### src/rtl/pipeline_hazard_ctrl.sv
// pipeline_hazard_ctrl
//   Central stall/flush sequencer for the in-order integer pipeline. Detects
//   load-use RAW hazards, holds the core for multi-cycle multiplies and data
//   cache misses, and flushes the younger stages on taken branches.
//
//   state       | meaning
//   ------------+------------------------------------------------------------
//   ST_RUN      | normal issue; hazard / branch / miss / mul-issue detection
//   ST_MUL_WAIT | multiply occupying exe; fetch and core held, down-counting
//   ST_MEM_WAIT | data-cache refill outstanding; held until dcache_ready_i
//   (enc 3)     | unreachable; behaves as ST_RUN and returns to it
//
// Ports
//   clk_i, rst_i              clock, synchronous active-high reset
//   dec_*                     decode-stage instruction info
//   exe_*                     exe-stage destination / load / branch info
//   dcache_miss_i/ready_i     mem-stage miss pulse and refill-complete
//   stall_fetch_o/core_o      hold PC+fetch/dec latch / hold dec/exe onwards
//   kill_fetch_dec_o/dec_exe_o clear the respective pipeline latch
//   state_o                   current FSM state (0 RUN, 1 MUL_WAIT, 2 MEM_WAIT)
//   stall_cycles_o            saturating count of cycles with stall_fetch_o high

module pipeline_hazard_ctrl #(
    parameter int unsigned MUL_LAT = 4,
    parameter int unsigned PERF_W  = 32
) (
    input  logic              clk_i,
    input  logic              rst_i,
    input  logic              dec_valid_i,
    input  logic [4:0]        dec_rs1_addr_i,
    input  logic [4:0]        dec_rs2_addr_i,
    input  logic              dec_uses_rs1_i,
    input  logic              dec_uses_rs2_i,
    input  logic              dec_is_mul_i,
    input  logic [4:0]        exe_write_addr_i,
    input  logic              exe_int_write_enable_i,
    input  logic              exe_is_load_i,
    input  logic              exe_branch_taken_i,
    input  logic              dcache_miss_i,
    input  logic              dcache_ready_i,
    output logic              stall_fetch_o,
    output logic              stall_core_o,
    output logic              kill_fetch_dec_o,
    output logic              kill_dec_exe_o,
    output logic [1:0]        state_o,
    output logic [PERF_W-1:0] stall_cycles_o
);

    typedef enum logic [1:0] {
        ST_RUN      = 2'd0,
        ST_MUL_WAIT = 2'd1,
        ST_MEM_WAIT = 2'd2
    } state_t;

    localparam logic [3:0] MUL_LOAD = 4'(MUL_LAT - 1);

    state_t            state_q;
    state_t            state_d;
    logic [3:0]        mul_cnt_q;
    logic [3:0]        mul_cnt_d;
    logic [PERF_W-1:0] stall_cnt_q;
    logic              load_use;

    // x0 is hard-wired zero, so a load targeting it never creates a dependency.
    assign load_use = dec_valid_i && exe_is_load_i && exe_int_write_enable_i &&
                      (exe_write_addr_i != 5'd0) &&
                      ((dec_uses_rs1_i && (dec_rs1_addr_i == exe_write_addr_i)) ||
                       (dec_uses_rs2_i && (dec_rs2_addr_i == exe_write_addr_i)));

    always_comb begin
        state_d          = state_q;
        mul_cnt_d        = mul_cnt_q;
        stall_fetch_o    = 1'b0;
        stall_core_o     = 1'b0;
        kill_fetch_dec_o = 1'b0;
        kill_dec_exe_o   = 1'b0;
        if (!rst_i) begin
            case (state_q)
                ST_MUL_WAIT: begin
                    stall_fetch_o = 1'b1;
                    stall_core_o  = 1'b1;
                    if (dcache_miss_i) begin
                        // The stall keeps the mul result in place while the refill runs.
                        state_d   = ST_MEM_WAIT;
                        mul_cnt_d = 4'd0;
                    end else begin
                        mul_cnt_d = mul_cnt_q - 4'd1;
                        if (mul_cnt_q == 4'd1) begin
                            state_d = ST_RUN;
                        end
                    end
                end
                ST_MEM_WAIT: begin
                    stall_fetch_o = 1'b1;
                    stall_core_o  = 1'b1;
                    if (dcache_ready_i) begin
                        state_d = ST_RUN;
                    end
                end
                default: begin
                    // ST_RUN and the unused encoding share this path.
                    state_d = ST_RUN;
                    if (dcache_miss_i) begin
                        stall_fetch_o = 1'b1;
                        stall_core_o  = 1'b1;
                        state_d       = ST_MEM_WAIT;
                    end else if (exe_branch_taken_i) begin
                        // Decode holds a wrong-path instruction: no hazard, no mul issue.
                        kill_fetch_dec_o = 1'b1;
                        kill_dec_exe_o   = 1'b1;
                    end else if (load_use) begin
                        stall_fetch_o  = 1'b1;
                        kill_dec_exe_o = 1'b1;
                    end else if (dec_valid_i && dec_is_mul_i) begin
                        state_d   = ST_MUL_WAIT;
                        mul_cnt_d = MUL_LOAD;
                    end
                end
            endcase
        end
    end

    always_ff @(posedge clk_i) begin
        if (rst_i) begin
            state_q     <= ST_RUN;
            mul_cnt_q   <= 4'd0;
            stall_cnt_q <= '0;
        end else begin
            state_q   <= state_d;
            mul_cnt_q <= mul_cnt_d;
            if (stall_fetch_o && (stall_cnt_q != {PERF_W{1'b1}})) begin
                stall_cnt_q <= stall_cnt_q + 1'b1;
            end
        end
    end

    assign state_o        = rst_i ? 2'd0 : state_q;
    assign stall_cycles_o = stall_cnt_q;

endmodule

### config.mk
export PLATFORM = ihp-sg13g2
export DESIGN_NAME = pipeline_hazard_ctrl
export DESIGN_NICKNAME = d
export VERILOG_FILES = /design/src/rtl/pipeline_hazard_ctrl.sv
export SDC_FILE = /design/constraint.sdc
export NUM_CORES = 1
export LEC_CHECK = 0
export BUFFER_PORTS_ARGS = -buffer_cell sg13g2_buf_1
export CELL_PAD_IN_SITES_DETAIL_PLACEMENT = 1
export CELL_PAD_IN_SITES_GLOBAL_PLACEMENT = 1
export CORE_ASPECT_RATIO = 0.7
export CORE_MARGIN = 20
export CORE_UTILIZATION = 43
export DETAILED_ROUTE_END_ITERATION = 10
export PLACE_DENSITY = 0.8
export SLEW_MARGIN = 10
export SYNTH_ARGS = -nofsm -noshare
export SYNTH_HDL_FRONTEND = slang
export SYNTH_SLANG_ARGS = --single-unit
### constraint.sdc
create_clock -name clk_i -period 2 [get_ports clk_i]
set_input_delay 0.4 -clock clk_i [delete_from_list [all_inputs] [get_ports clk_i]]
set_output_delay 0.4 -clock clk_i [all_outputs]
set_load 0.01 [all_outputs]
### ihp-sg13g2_excerpts/config.mk
# Some lines of ihp-sg13g2/config.mk
# A value set with ?= is a default, which the design's own settings replace.
export DONT_USE_CELLS += \
sg13g2_lgcp_1 \
sg13g2_sighold \
sg13g2_slgcp_1 \
sg13g2_dfrbp_2
export MIN_ROUTING_LAYER    ?= Metal2
export MAX_ROUTING_LAYER    ?= Metal5
### ihp-sg13g2_excerpts/tech.lef
# Some lines of ihp-sg13g2/lef/sg13g2_tech.lef
LAYER Metal2
  TYPE ROUTING ;
  DIRECTION VERTICAL ;
  PITCH 0.48 ;
  WIDTH 0.20 ;
END Metal2
LAYER Metal3
  TYPE ROUTING ;
  DIRECTION HORIZONTAL ;
  PITCH 0.42 ;
  WIDTH 0.20 ;
END Metal3
LAYER Metal4
  TYPE ROUTING ;
  DIRECTION VERTICAL ;
  PITCH 0.48 ;
  WIDTH 0.20 ;
END Metal4
LAYER Metal5
  TYPE ROUTING ;
  DIRECTION HORIZONTAL ;
  PITCH 0.42 ;
  WIDTH 0.20 ;
END Metal5
# Some lines of ihp-sg13g2/lef/sg13g2_stdcell.lef
SITE CoreSite
  CLASS CORE ;
  SIZE 0.48 BY 3.78 ;
END CoreSite
### ihp-sg13g2_excerpts/setRC.tcl
# Some lines of ihp-sg13g2/setRC.tcl
# kohm/um and pF/um, for estimates until the routed wires are extracted.
set_layer_rc -layer Metal2 -resistance 2.53519E-03 -capacitance 1.69121E-04
set_layer_rc -layer Metal3 -resistance 1.54329E-03 -capacitance 1.82832E-04
set_layer_rc -layer Metal4 -resistance 6.31424E-04 -capacitance 1.66454E-04
set_layer_rc -layer Metal5 -resistance 6.84051E-04 -capacitance 8.57431E-05
set_wire_rc -signal -resistance 2.07259E-03 -capacitance 1.73072E-04
set_wire_rc -clock -resistance 2.48603E-03 -capacitance 1.44812E-04
### ihp-sg13g2_excerpts/cells.lib
/* Excerpt of the cell library that the flow read, with its values unchanged. It holds, for a
   selection of cell families, the type with the most instances after synthesis (run 1). It also
   covers part of the worst setup path after synthesis (run 1). Delay tables are given for some arcs
   of that path, cut to the rows and columns near its slews and loads. Where several tables fit an
   arc's edges, the slowest sets its delay; tables that set no delay on this path are left out. The
   other tables are samples, cut to their first index points. Everything else is left out. */
/* ihp-sg13g2/lib/sg13g2_stdcell_typ_1p20V_25C.lib */
library (sg13g2_stdcell_typ_1p20V_25C) {
  delay_model : table_lookup;
  capacitive_load_unit (1,pf);
  leakage_power_unit : "1pW";
  time_unit : "1ns";
  voltage_unit : "1V";
  nom_temperature : 25;
  nom_voltage : 1.2;
  operating_conditions (sg13g2_stdcell_typ_1p20V_25C) {
    process : 1;
    temperature : 25;
    voltage : 1.2;
  }
  lu_table_template (TIMING_DELAY_7x7ds1) {
    variable_1 : input_net_transition;
    variable_2 : total_output_net_capacitance;
  }
  power_lut_template (passive_POWER_7x1ds1) {
    variable_1 : input_transition_time;
  }
  cell (sg13g2_a21oi_1) {
    area : 9.072;
    cell_leakage_power : 114.477;
    pin (Y) {
      direction : "output";
      function : "!((A1*A2)+B1)";
    }
    pin (A1) {
      direction : "input";
      capacitance : 0.00301392;
    }
    pin (A2) {
      direction : "input";
      capacitance : 0.00304949;
    }
    pin (B1) {
      direction : "input";
      capacitance : 0.00287829;
    }
  }
  cell (sg13g2_a22oi_1) {
    area : 10.8486;
    pin (Y) {
      direction : "output";
      function : "!((A1*A2)+(B1*B2))";
      timing () {
        related_pin : "A1";
        timing_sense : negative_unate;
        timing_type : combinational;
        when : "(A2 * B1)";
        cell_fall (TIMING_DELAY_7x7ds1) {
          index_1 ("0.0966, 0.174, 0.3294");
          index_2 ("0.001, 0.0234, 0.039");
          values ( \
            "0.0760862, 0.181709, 0.246306", \
            "0.0964667, 0.219119, 0.286968", \
            "0.125164, 0.278817, 0.357611" \
          );
        }
      }
    }
    pin (A1) {
      direction : "input";
      capacitance : 0.00310361;
    }
    pin (A2) {
      direction : "input";
      capacitance : 0.00309569;
    }
    pin (B1) {
      direction : "input";
      capacitance : 0.00303787;
    }
    pin (B2) {
      direction : "input";
      capacitance : 0.00301539;
    }
  }
  cell (sg13g2_dfrbpq_1) {
    area : 48.9888;
    cell_leakage_power : 510.516;
    pin (Q) {
      direction : "output";
      function : "IQ";
    }
    pin (CLK) {
      direction : "input";
      capacitance : 0.00276968;
      internal_power () {
        rise_power (passive_POWER_7x1ds1) {
          index_1 ("0.0186, 0.0966, 0.174");
          values ( \
            "0.0110468, 0.0106605, 0.0106869" \
          );
        }
      }
    }
    pin (D) {
      direction : "input";
      capacitance : 0.00141962;
    }
    pin (RESET_B) {
      direction : "input";
      capacitance : 0.00508666;
    }
    ff (IQ,IQN) {
      clear : "RESET_B'";
      clocked_on : "CLK";
      next_state : "D";
    }
  }
  cell (sg13g2_nor2_1) {
    area : 7.2576;
    pin (Y) {
      direction : "output";
      function : "!(A+B)";
      timing () {
        related_pin : "A";
        timing_sense : negative_unate;
        timing_type : combinational;
        cell_rise (TIMING_DELAY_7x7ds1) {
          index_1 ("0.0966, 0.174");
          index_2 ("0.001, 0.0234");
          values ( \
            "0.0656106, 0.20404", \
            "0.078468, 0.231196" \
          );
        }
      }
      timing () {
        related_pin : "B";
        timing_sense : negative_unate;
        timing_type : combinational;
        cell_fall (TIMING_DELAY_7x7ds1) {
          index_1 ("0.0186, 0.0966");
          index_2 ("0.001, 0.0234, 0.039");
          values ( \
            "0.0219387, 0.0737406, 0.108211", \
            "0.0431965, 0.119781, 0.157191" \
          );
        }
      }
    }
    pin (A) {
      direction : "input";
      capacitance : 0.00304068;
    }
    pin (B) {
      direction : "input";
      capacitance : 0.00291906;
    }
  }
  cell (sg13g2_o21ai_1) {
    area : 9.072;
    cell_leakage_power : 126.64;
    pin (Y) {
      direction : "output";
      function : "!((A1+A2)*B1)";
    }
    pin (A1) {
      direction : "input";
      capacitance : 0.00337155;
    }
    pin (A2) {
      direction : "input";
      capacitance : 0.0033406;
    }
    pin (B1) {
      direction : "input";
      capacitance : 0.00320963;
    }
  }
  cell (sg13g2_xor2_1) {
    area : 14.5152;
    pin (X) {
      direction : "output";
      function : "(A^B)";
      timing () {
        related_pin : "A";
        timing_sense : positive_unate;
        timing_type : combinational;
        when : "!B";
        cell_fall (TIMING_DELAY_7x7ds1) {
          index_1 ("0.0186, 0.0966");
          index_2 ("0.001, 0.0234");
          values ( \
            "0.0876569, 0.14919", \
            "0.116582, 0.179129" \
          );
        }
      }
    }
    pin (A) {
      direction : "input";
      capacitance : 0.00574527;
    }
    pin (B) {
      direction : "input";
      capacitance : 0.00513561;
    }
  }
}
## Use of the excerpt's cells after synthesis (run 1)

Instances and area:

| library cell | number | area of all instances (µm²) |
|---|---|---|
| dfrbpq_1 | 38 | 1,861.6 |
| a21oi_1 | 27 | 244.9 |
| o21ai_1 | 24 | 217.7 |
| nor2_1 | 24 | 174.2 |
| xor2_1 | 8 | 116.1 |
| a22oi_1 | 2 | 21.7 |
| other types (28) | 156 | 1,776.3 |
| total | 279 | 4,412.5 |

## Cell delays on the worst setup path before layout (run 1)

OpenSTA, ideal clock, no wires.

| start of the path | value |
|---|---|
| path kind | input -> output |
| arrival at the input port | 0.4000 ns |

Arcs:

| library cell | arc | edge in and out | input slew (ns) | load (pF) | arc delay (ns) |
|---|---|---|---|---|---|
| xor2_1 | A->X | fall->fall | 0.0000 | 0.0030 | 0.0863 |
| nor4_1 | A->Y | fall->rise | 0.0369 | 0.0060 | 0.1816 |
| a22oi_1 | A1->Y | rise->fall | 0.1630 | 0.0096 | 0.1399 |
| nor2_1 | A->Y | fall->rise | 0.1033 | 0.0057 | 0.0960 |
| nor2_1 | B->Y | rise->fall | 0.0733 | 0.0027 | 0.0422 |
| nor4_1 | D->Y | fall->rise | 0.0270 | 0.0100 | 0.1822 |

| at the end point | value |
|---|---|
| data arrival time | 1.1283 ns |
| required time | 1.6000 ns |
| setup slack | 0.4717 ns |

==> summary.md, run 1 <==
| Metric | Value |
|---|---|
| Status | complete, no violations |
| Pin count of the biggest net entering global routing | 9 |
| Pins over their fanout limit | 0 |
| Metal3 Track Usage GR | 10.5% |
| Lkg Pwr | 247 nW |
| Final Cycle Share | 92.0% |
| Slew @ Worst Pin | 0.334 ns |
| N_diodes | 0 |
| # setup viols final | 0 |
| Dpl ws | 0.0900 ns |
| Cts hold-fix bufs | 0 |
| Port bufs | 63 |
| Worst-Skew Late Latency | 0.23 ns |
| Routed len/inst | 24.5 um |
| Max Cap Viol | 0 |
| Relative slew slack | 86.7% |
| Mapped Cells | 279 |
| CTS Buf Count | 9 |
| Die W | 161 um |
| Mapped Area | 0.00441 mm^2 |
| GRT Util Overall | 6.89% |
| Final Slew Violations | 0 |
| Post-CTS Setup Inserts | 0 |
| Critical path arrival | 1.44 ns |
| Die area | 0.0201 mm^2 |
| First-pass GRT wire length | 16100 um |
| Mean Syn Cell Area | 15.8 um^2 |
| Min-delay worst type | flip-flop to flip-flop |
| Detailed Routing Iterations Pass 1 | 4 |
| Global routing usage on Metal4 | 0.227% |
| Tapcell Cnt | 0 |
| Synth top area share | 42.2% |
| Metal2 GRT Util | 17.8% |
| Max VDD drop | 3140 uV |
| Unique cell type count in the Yosys netlist | 34 |
| Area contributors post-synth | dfrbpq_1 42%, a21oi_1 5.6%, or3_1 5.2% |
| GPL Wtd Cong | 0.503 |
| GRT busiest layer | Metal2 |
| Clk slew on worst S/H paths | 0.04 ns |
| Slack of the critical path | 0.160 ns |
| Most frequent cells in the layout | 78 x buf_1, 38 x dfrbpq_1, 38 x tiehi |
| Flop and latch count out of synthesis | 38 |
| Total gr overflow | 0 |
| Critical Path RT | 1.60 ns |
| IO Pins | 64 |
| Final WL | 9680 um |
| Post-synthesis xor/xnor area fraction | 5.26% |
| Max Clock Freq | 0.544 GHz |
| Critical Path Fanout Max | 3 |
| Most common cell after layout, fill and taps aside | buf_1 |
| Core Area | 0.00956 mm^2 |
| Layout Nets | 421 |
| Tmin final | 1.84 ns |
| Yosys Warn Count | 1 |
| Residual DRC | 0 |
| Multiplexer share of the synthesized area | 2.88% |
| Simple-gate share of the synthesized area | 30.2% |
| Via density | 5.76 |
| Syn-to-layout area delta | 17.3% |
| Final Hold Vio Count | 0 |
| Initial DRC Count | 69 |
| Starting Density | 46.1% |
| Worst setup EP type | output port |
| Share of post-route cells with drive strength above 1 | 4.30% |
| Max Clock Skew | 0.00492 ns |
| Initial antenna violation count | 0 |
| Die height | 125 um |
| Number of global-route vias before repair | 2549 |
| ANT nets after route | 0 |
| Setup TNS | 0 ns |
| Compound-Gate Fraction of Synth Area | 11.9% |
| TritonCTS clock tree | built |
| Cell area power density | 288 mW/mm^2 |
| Register area share after synthesis | 42.2% |
| Startpoint Class | input pin |
| Largest area contributor in the netlist | dfrbpq_1 |
| Cts repair resizes | 0 |
| Row cnt | 21 |
| Vias post-DR | 2275 |
| Setup CP Type | input pin to output port |
| RSZ-0062 raised after global routing | no |
| CTS root buf | buf_4 |
| Largest family of logic cells by synthesized area | simple AND/OR/NAND/NOR gates |
| Hpwl dp | 7860 um |
| Total clock sinks | 38 |
| Deepest clock path buffer count | 2 |
| Max H-tree Level | 3 |
## path summary, 6_finish.rpt
check,start,to,slack [ns],cells after the start
setup / recovery,exe_write_addr_i[1],kill_dec_exe_o,0.16,8
hold / removal,stall_cycles_o[27]$_SDFFE_PP0P_,stall_cycles_o[27]$_SDFFE_PP0P_,0.33,2
setup reg to reg,stall_cycles_o[5]$_SDFFE_PP0P_,stall_cycles_o[11]$_SDFFE_PP0P_,0.32,8
hold reg to reg,stall_cycles_o[27]$_SDFFE_PP0P_,stall_cycles_o[27]$_SDFFE_PP0P_,0.33,2
## metal layers
layer	wire (um)	up-vias
Metal1	-	1219
Metal2	5460	1036
Metal3	4080	20
Metal4	134	0
Metal5	0	-
## critical path, cell delays in order
cell,delay [ns]
buf_1,0.10
xor2_1,0.12
nor4_1,0.21
a22oi_1,0.18
nor2_1,0.11
nor2_1,0.06
nor4_1,0.12
buf_1,0.14
## stage by stage
| stage | area [um^2] | util, % | hold WS, ns | power (mW) | instances |
|---|---|---|---|---|---|
| 3_5_place_dp | 5020 | 52.5 | 0.326 | 1.14 | 384 |
| 5_1_grt | 5180 | 54.1 | 0.358 | 1.54 | 395 |
| 6_report | 5180 | 54.1 | 0.334 | 1.49 | 395 |
| 3_3_place_gp | 5020 | 52.5 | 0.316 | 1.14 | 384 |
| 2_1_floorplan | 4680 | - | 0.324 | 1.12 | 316 |
| 4_1_cts | 5170 | 54.0 | 0.339 | 1.50 | 395 |
## cell usage after synthesis
cell	count
dfrbpq_1	38
a21oi_1	27
nor2_1	24
o21ai_1	24
or3_1	18
nand2_1	16
nor4_1	14
inv_1	13
nand3_1	12
nand4_1	11
nor2b_1	11
xnor2_1	8
xor2_1	8
buf_8	7
mux2_1	7
nor3_1	6
and2_1	5
buf_1	3
nand2b_1	3
or4_1	3
a21o_1	2
a22oi_1	2
and3_1	2
and4_1	2
and4_2	2
nand3b_1	2
or2_1	2
a221oi_1	1
buf_16	1
buf_2	1
buf_4	1
nor4_2	1
or2_2	1
tiehi	1
## state kept, by name (all words and copies together), names as in the netlist
register,flops
state_q,2
stall_cycles_o,32
mul_cnt_q,4
## power by group
part           switching, mW  internal, mW
clock                  0.189         0.168
sequential           0.00510          1.03
combinational         0.0599        0.0353
total                  0.254          1.24
## area by class of cell
| class | count | area (um^2) |
|---|---|---|
| multi-input combinational | 214 | 2230 |
| inverter | 13 | 70.8 |
| timing repair buffer | 81 | 599 |
| clock inverter | 2 | 10.9 |
| fill | 710 | 4390 |
| tie | 38 | 276 |
| sequential | 38 | 1860 |
| clock buffer | 9 | 131 |
## kinds of logic (layout without fill, tap and decap cells)
logic type / count (synthesis) / after routing
DFF: 38 / 38
muxes: 7 / 7
AOI/OAI and AO/OA: 56 / 56
xor gates and xnor gates: 16 / 16
other: 1 / 38
buffers and inverters: 26 / 105
and+or+nand+nor: 135 / 135
Note: power is estimated with default switching activity, not from simulation.
==> run 2: changes to the inputs <==
==> constraint.sdc (replaced) <==
create_clock -name clk_i -period 2 [get_ports clk_i]
set_input_delay 0.2 -clock clk_i [delete_from_list [all_inputs] [get_ports clk_i]]
set_output_delay 0.2 -clock clk_i [all_outputs]
set_load 0.01 [all_outputs]
==> run 2 against run 1 <==
Against the previous run: first-iteration DRC count grew 14%; worst setup slack gained 0.081 ns; sequential power is essentially flat; routed wire length is essentially flat; flip-flop and latch count is the same; fmax grew 4.6%; critical endpoint is now stall_cycles_o[22]$_SDFFE_PP0P_; highest routed layer unchanged.
==> summary.md, run 2 (synthesis gave the netlist of run 1 again) <==
| Metric | Value |
|---|---|
| Psw | 242 uW |
| Share of post-route cells with drive strength above 1 | 3.32% |
| ANT nets after route | 0 |
| Pin count of the biggest net entering global routing | 9 |
| Critical Path RT | 2.11 ns |
| Port bufs | 63 |
| Critical path arrival | 1.87 ns |
| Max Clock Freq | 0.569 GHz |
| Number of global-route vias before repair | 2422 |
| Sequential power share | 70.3% |
| Die W | 161 um |
| Cell Count, Final, Fillers Out | 392 |
| Dpl ws | 0.254 ns |
| Initial DRC Count | 79 |
| N_diodes | 0 |
| Via density | 5.63 |
| Detailed Routing Iterations Pass 1 | 4 |
| Slew @ Worst Pin | 0.354 ns |
| Final Cycle Share | 87.9% |
| Overall Power | 1.48 mW |
| DRT Metal2 WL | 5420 um |
| Setup TNS | 0 ns |
| Switching share of power | 16.4% |
| Row cnt | 21 |
| Tmin final | 1.76 ns |
| CTS root buf | buf_4 |
| Total clock sinks | 38 |
| Clock power share | 23.4% |
| Final Slew Violations | 0 |
| Initial antenna violation count | 0 |
| Die height | 125 um |
| Relative slew slack | 85.9% |
| Cts hold-fix bufs | 0 |
| Clk slew on worst S/H paths | 0.04 ns |
| Most frequent cells in the layout | 78 x buf_1, 38 x dfrbpq_1, 38 x tiehi |
| Cell area power density | 288 mW/mm^2 |
| Routed length on Metal3 | 4220 um |
| GPL Wtd Cong | 0.501 |
| Vias post-DR | 2208 |
| Die area | 0.0201 mm^2 |
| Min-delay worst type | input pin to flip-flop |
| Max Cap Viol | 0 |
| Post-layout util | 53.7% |
| Setup CP Type | flip-flop to flip-flop |
| Syn-to-layout area delta | 16.3% |
| Critical Path Fanout Max | 8 |
| RSZ-0062 raised after global routing | no |
| DR WL Metal4 | 44 um |
| IO Pins | 64 |
| Worst-Skew Late Latency | 0.23 ns |
| Total gr overflow | 0 |
| Deepest clock path buffer count | 2 |
| Starting Density | 46.1% |
| TritonCTS clock tree | built |
| Status | complete, no violations |
| Routed len/inst | 24.7 um |
| Number of flip-flops in the largest register | 32 |
| Most common cell after layout, fill and taps aside | buf_1 |
| Max VDD drop | 3140 uV |
| Residual DRC | 0 |
| Layout Nets | 418 |
| Pins over their fanout limit | 0 |
| CTS Buf Count | 9 |
| Internal power | 1.23 mW |
| Worst setup EP type | flip-flop |
| Gate power share | 6.2% |
| Final Hold Vio Count | 0 |
| Post-CTS Setup Inserts | 0 |
| Final WL | 9680 um |
| # setup viols final | 0 |
| Max Clock Skew | 0.00565 ns |
| GRT Util Overall | 6.83% |
| Slack of the critical path | 0.241 ns |
| Cts repair resizes | 0 |
| Hpwl dp | 7830 um |
| First-pass GRT wire length | 15900 um |
| Max H-tree Level | 3 |
| Core Area | 0.00956 mm^2 |
| DP Cell Count | 381 |
| Tapcell Cnt | 0 |
| Startpoint Class | flip-flop |
| Lkg Pwr | 253 nW |
## run 2: changes by cell type in the layout (fill, tap and decap cells not counted), sizes merged
cell,previous run,this run
buf,90,87
## run 2: final timing paths
| path | end | slack (ns) | cells after the start | start |
|---|---|---|---|---|
| max reg2reg | stall_cycles_o[22]$_SDFFE_PP0P_ | 0.24 | 7 | stall_cycles_o[4]$_SDFFE_PP0P_ |
| min | state_q[1]$_SDFFE_PP0P_ | 0.15 | 4 | dcache_ready_i |
| max | stall_cycles_o[22]$_SDFFE_PP0P_ | 0.24 | 7 | stall_cycles_o[4]$_SDFFE_PP0P_ |
| min reg2reg | stall_cycles_o[27]$_SDFFE_PP0P_ | 0.34 | 2 | stall_cycles_o[27]$_SDFFE_PP0P_ |
## run 2: per-layer routing
| layer | GRT usage (%) | part of all wire [%] | vias up |
|---|---|---|---|
| Metal1 | - | - | 1215 |
| Metal2 | 17.5 | 56 | 978 |
| Metal3 | 10.7 | 44 | 15 |
| Metal4 | 0 | 0.45 | 0 |
| Metal5 | 0 | 0 | - |
## run 2: stage by stage
step / area [um^2] / hold slack [ns]
finish: 5130 / 0.155
global route: 5130 / 0.155
CTS: 5130 / 0.144
detailed placement: 4990 / 0.331
global placement: 4990 / 0.319
floorplan: 4680 / 0.323
## run 2: worst max-delay path, stage by stage (launching register included)
cell	delay, ns
dfrbpq_1	0.24
nand4_1	0.26
nor4_2	0.29
and4_2	0.27
or4_1	0.20
buf_1	0.20
or3_1	0.12
a21oi_1	0.05
## run 2: final cells by class
cell class | instances | area (um^2)
clock buffers | 9 | 131
clock inverters | 2 | 10.9
fillers | 695 | 4430
inverters | 13 | 70.8
multi-input cells | 214 | 2220
flip-flops and latches | 38 | 1860
tie cells | 38 | 276
repair buffers | 78 | 566
## run 2: power groups by stage
stage	clock (mW)	combinational (mW)	sequential, mW
floorplan	0	0.0712	1.05
global placement	0	0.0888	1.05
detailed placement	0	0.0910	1.05
CTS	0.361	0.0919	1.04
global route	0.384	0.106	1.04
finish	0.346	0.0920	1.04
==> run 3: changes to the inputs <==
--- a/config.mk
+++ b/config.mk
@@ -5,14 +5,15 @@
 export SDC_FILE = /design/constraint.sdc
 export NUM_CORES = 1
 export LEC_CHECK = 0
+export ABC_AREA = 1
 export BUFFER_PORTS_ARGS = -buffer_cell sg13g2_buf_1
 export CELL_PAD_IN_SITES_DETAIL_PLACEMENT = 1
 export CELL_PAD_IN_SITES_GLOBAL_PLACEMENT = 1
 export CORE_ASPECT_RATIO = 0.7
 export CORE_MARGIN = 20
-export CORE_UTILIZATION = 43
+export CORE_UTILIZATION = 41
 export DETAILED_ROUTE_END_ITERATION = 10
-export PLACE_DENSITY = 0.8
+export PLACE_DENSITY = 0.79
 export SLEW_MARGIN = 10
 export SYNTH_ARGS = -nofsm -noshare
 export SYNTH_HDL_FRONTEND = slang
==> run 3 against run 2 <==
Against the previous run: the flow now finishes with violations (setup timing); area after synthesis is 1.0% lower; power is 9.7% higher; synthesized cell count is 15% higher; flip-flop and latch count stayed put; highest routed layer is now Metal5.
==> summary.md, run 3 <==
| Metric | Value |
|---|---|
| Max VDD drop | 4380 uV |
| Fillers | 789 |
| Starting Density | 42.7% |
| Status | finished, violations left |
| Clk slew on worst S/H paths | 0.04 ns |
| Area contributors post-synth | dfrbpq_1 43%, nand2_1 8.5%, nand3_1 6.2% |
| Critical Path Fanout Max | 7 |
| Via density | 6.01 |
| ANT nets after route | 0 |
| Max Clock Skew | 0.0127 ns |
| Number of flip-flops in the largest register | 32 |
| Initial antenna violation count | 0 |
| Unique cell type count in the Yosys netlist | 26 |
| Largest area contributor in the netlist | dfrbpq_1 |
| Violated checks | setup timing |
| Worst Reg2Reg Path Length in Cells | 19 |
| TritonCTS clock tree | built |
| Primary FF master, synth | dfrbpq_1 |
| Gate power share | 9.8% |
| Total clock sinks | 38 |
| Cell area power density | 253 mW/mm^2 |
| Port bufs | 63 |
| Core Area | 0.0102 mm^2 |
| Sequential power share | 64.9% |
| Tmin final | 2.63 ns |
| Tapcell Cnt | 0 |
| Most frequent cells after synthesis | 51 x nand2_1, 43 x inv_1, 38 x dfrbpq_1, 33 x nor2_1, 30 x nand3_1 |
| Overall Power | 1.62 mW |
| Min-delay worst type | input pin to flip-flop |
| Synth top area share | 42.6% |
| Final Cycle Share | 131% |
| CTS Buf Count | 9 |
| Finished Cell Area | 0.00640 mm^2 |
| Psw | 325 uW |
| Number of global-route vias before repair | 3201 |
| Total gr overflow | 0 |
| RSZ-0062 raised after global routing | yes |
| # setup viols final | 32 |
| Layout Nets | 566 |
| Hold path cells | 3 |
| Relative slew slack | 88.4% |
| Register area share after synthesis | 42.6% |
| Top-count cell post-synth | nand2_1 |
| GRT Util Overall | 10.4% |
| Pins over their fanout limit | 0 |
| Max H-tree Level | 3 |
| Critical path arrival | 2.75 ns |
| Row cnt | 22 |
| Max Clock Freq | 0.381 GHz |
| Slew @ Worst Pin | 0.291 ns |
| Worst setup EP type | flip-flop |
| Startpoint Class | flip-flop |
| Initial DRC Count | 252 |
| Setup TNS | -16.96 ns |
| Slack of the critical path | -0.625 ns |
| Mapped Cells | 322 |
| Die area | 0.0206 mm^2 |
| Final Slew Violations | 0 |
| First-pass GRT wire length | 23400 um |
| Dpl cell area | 0.00535 mm^2 |
| Detailed Routing Iterations Pass 1 | 5 |
| Internal power | 1.29 mW |
| Worst-Skew Late Latency | 0.25 ns |
| CTS root buf | buf_4 |
| Pin count of the biggest net entering global routing | 9 |
| Final Hold Vio Count | 0 |
| Die height | 126 um |
| Most common cell after layout, fill and taps aside | buf_1 |
| Syn-to-layout area delta | 46.4% |
| Lkg Pwr | 197 nW |
| Deepest clock path buffer count | 2 |
| Clock power share | 25.2% |
| Post-layout util | 62.6% |
| GPL Wtd Cong | 0.495 |
| Switching share of power | 20.0% |
| Routed len/inst | 30.2 um |
| Mean Syn Cell Area | 13.6 um^2 |
| N_diodes | 0 |
| Yosys Warn Count | 1 |
| Residual DRC | 0 |
| Share of post-route cells with drive strength above 1 | 17.1% |
| Die W | 163 um |
| IO Pins | 64 |
| Most frequent cells in the layout | 170 x buf_1, 44 x inv_1, 38 x tiehi |
| Mapped Area | 0.00437 mm^2 |
| Flop and latch count out of synthesis | 38 |
| Hpwl dp | 8480 um |
| Critical Path RT | 2.12 ns |
| Setup CP Type | flip-flop to flip-flop |
| Max Cap Viol | 0 |
| Final WL | 16500 um |
| Vias post-DR | 3276 |
run 3: cell count changes in the layout (fill, tap and decap cells not counted), sizes merged, moves of 13 or more:
cell   before  now
buf        87  196
inv        15   46
nand2      16   60
nand3      12   30
nor4       15    2
o21ai      24    7
or3        18    0
run 3: layout make-up:
type	count	area (um^2)	area share, %
clock buffers	14	167	2.61
clock inverters	2	10.9	0.170
inverters	44	243	3.80
multi-input cells	227	2300	35.9
flip-flops and latches	38	1870	29.2
tie cells	38	276	4.31
repair buffers	182	1530	23.9
run 3: worst max-delay path, cell delays in order, from the launching register on:
cell	delay (ns)
dfrbpq_2	0.20
nand2_2	0.07
nor3_2	0.12
nand4_1	0.19
nor3_2	0.13
nand4_1	0.14
buf_2	0.12
nor3_2	0.09
nand4_1	0.20
nor3_2	0.15
nand4_1	0.21
nor3_2	0.13
nand4_1	0.17
buf_4	0.15
nand2_2	0.07
buf_2	0.12
buf_8	0.09
nand2_2	0.04
nand2_1	0.05
nor2_2	0.05
run 3: cells by family after synthesis:
family          count (synthesis)  synth area share [%]
compound gates                 46                  10.6
xor+xnor                       18                  5.98
buf+inv                        56                  8.31
flops                          38                  42.6
other cells                     1                 0.166
simple gates                  163                  32.3
run 3: routing by layer:
metal / GRT usage, % / up-vias / routed length [um]
Metal5: 0 / - / 16
Metal4: 0.850 / 2 / 1410
Metal1: - / 1474 / -
Metal2: 28.3 / 1613 / 8690
Metal3: 14.2 / 187 / 6350
run 3: final timing paths:
path,startpoint,slack [ns],to
setup reg to reg,stall_cycles_o[1]$_SDFFE_PP0P_,-0.63,stall_cycles_o[3]$_SDFFE_PP0P_
setup / recovery,stall_cycles_o[1]$_SDFFE_PP0P_,-0.63,stall_cycles_o[3]$_SDFFE_PP0P_
hold reg to reg,stall_cycles_o[8]$_SDFFE_PP0P_,0.33,stall_cycles_o[8]$_SDFFE_PP0P_
hold / removal,dcache_ready_i,0.17,state_q[1]$_SDFFE_PP0P_
run 3: what timing repair did:
action / 4_1_cts / 5_1_grt
hold buffers: 0 / 0
pin swaps: 7 / 14
gates resized for setup: 36 / 37
setup endpoints to repair: 32 / 32
setup buffers: 78 / 15
endpoints found under the hold margin: 0 / 0
run 3: power groups by stage:
stage	Clock [mW]	Combinational, mW	Sequential [mW]
global route	0.445	0.173	1.05
global placement	0	0.125	1.06
floorplan	0	0.0742	1.07
detailed placement	0	0.129	1.06
CTS	0.401	0.138	1.05
finish	0.409	0.159	1.05
run 3: metrics by stage:
step                      hold WS [ns]  std cells  setup slack (ns)
final                            0.170        545            -0.625
after global routing             0.152        545            -0.749
after CTS                        0.158        544            -0.151
after detailed placement         0.306        455            -0.228
after global placement           0.297        455           -0.0596
after floorplan                  0.287        359            -0.265
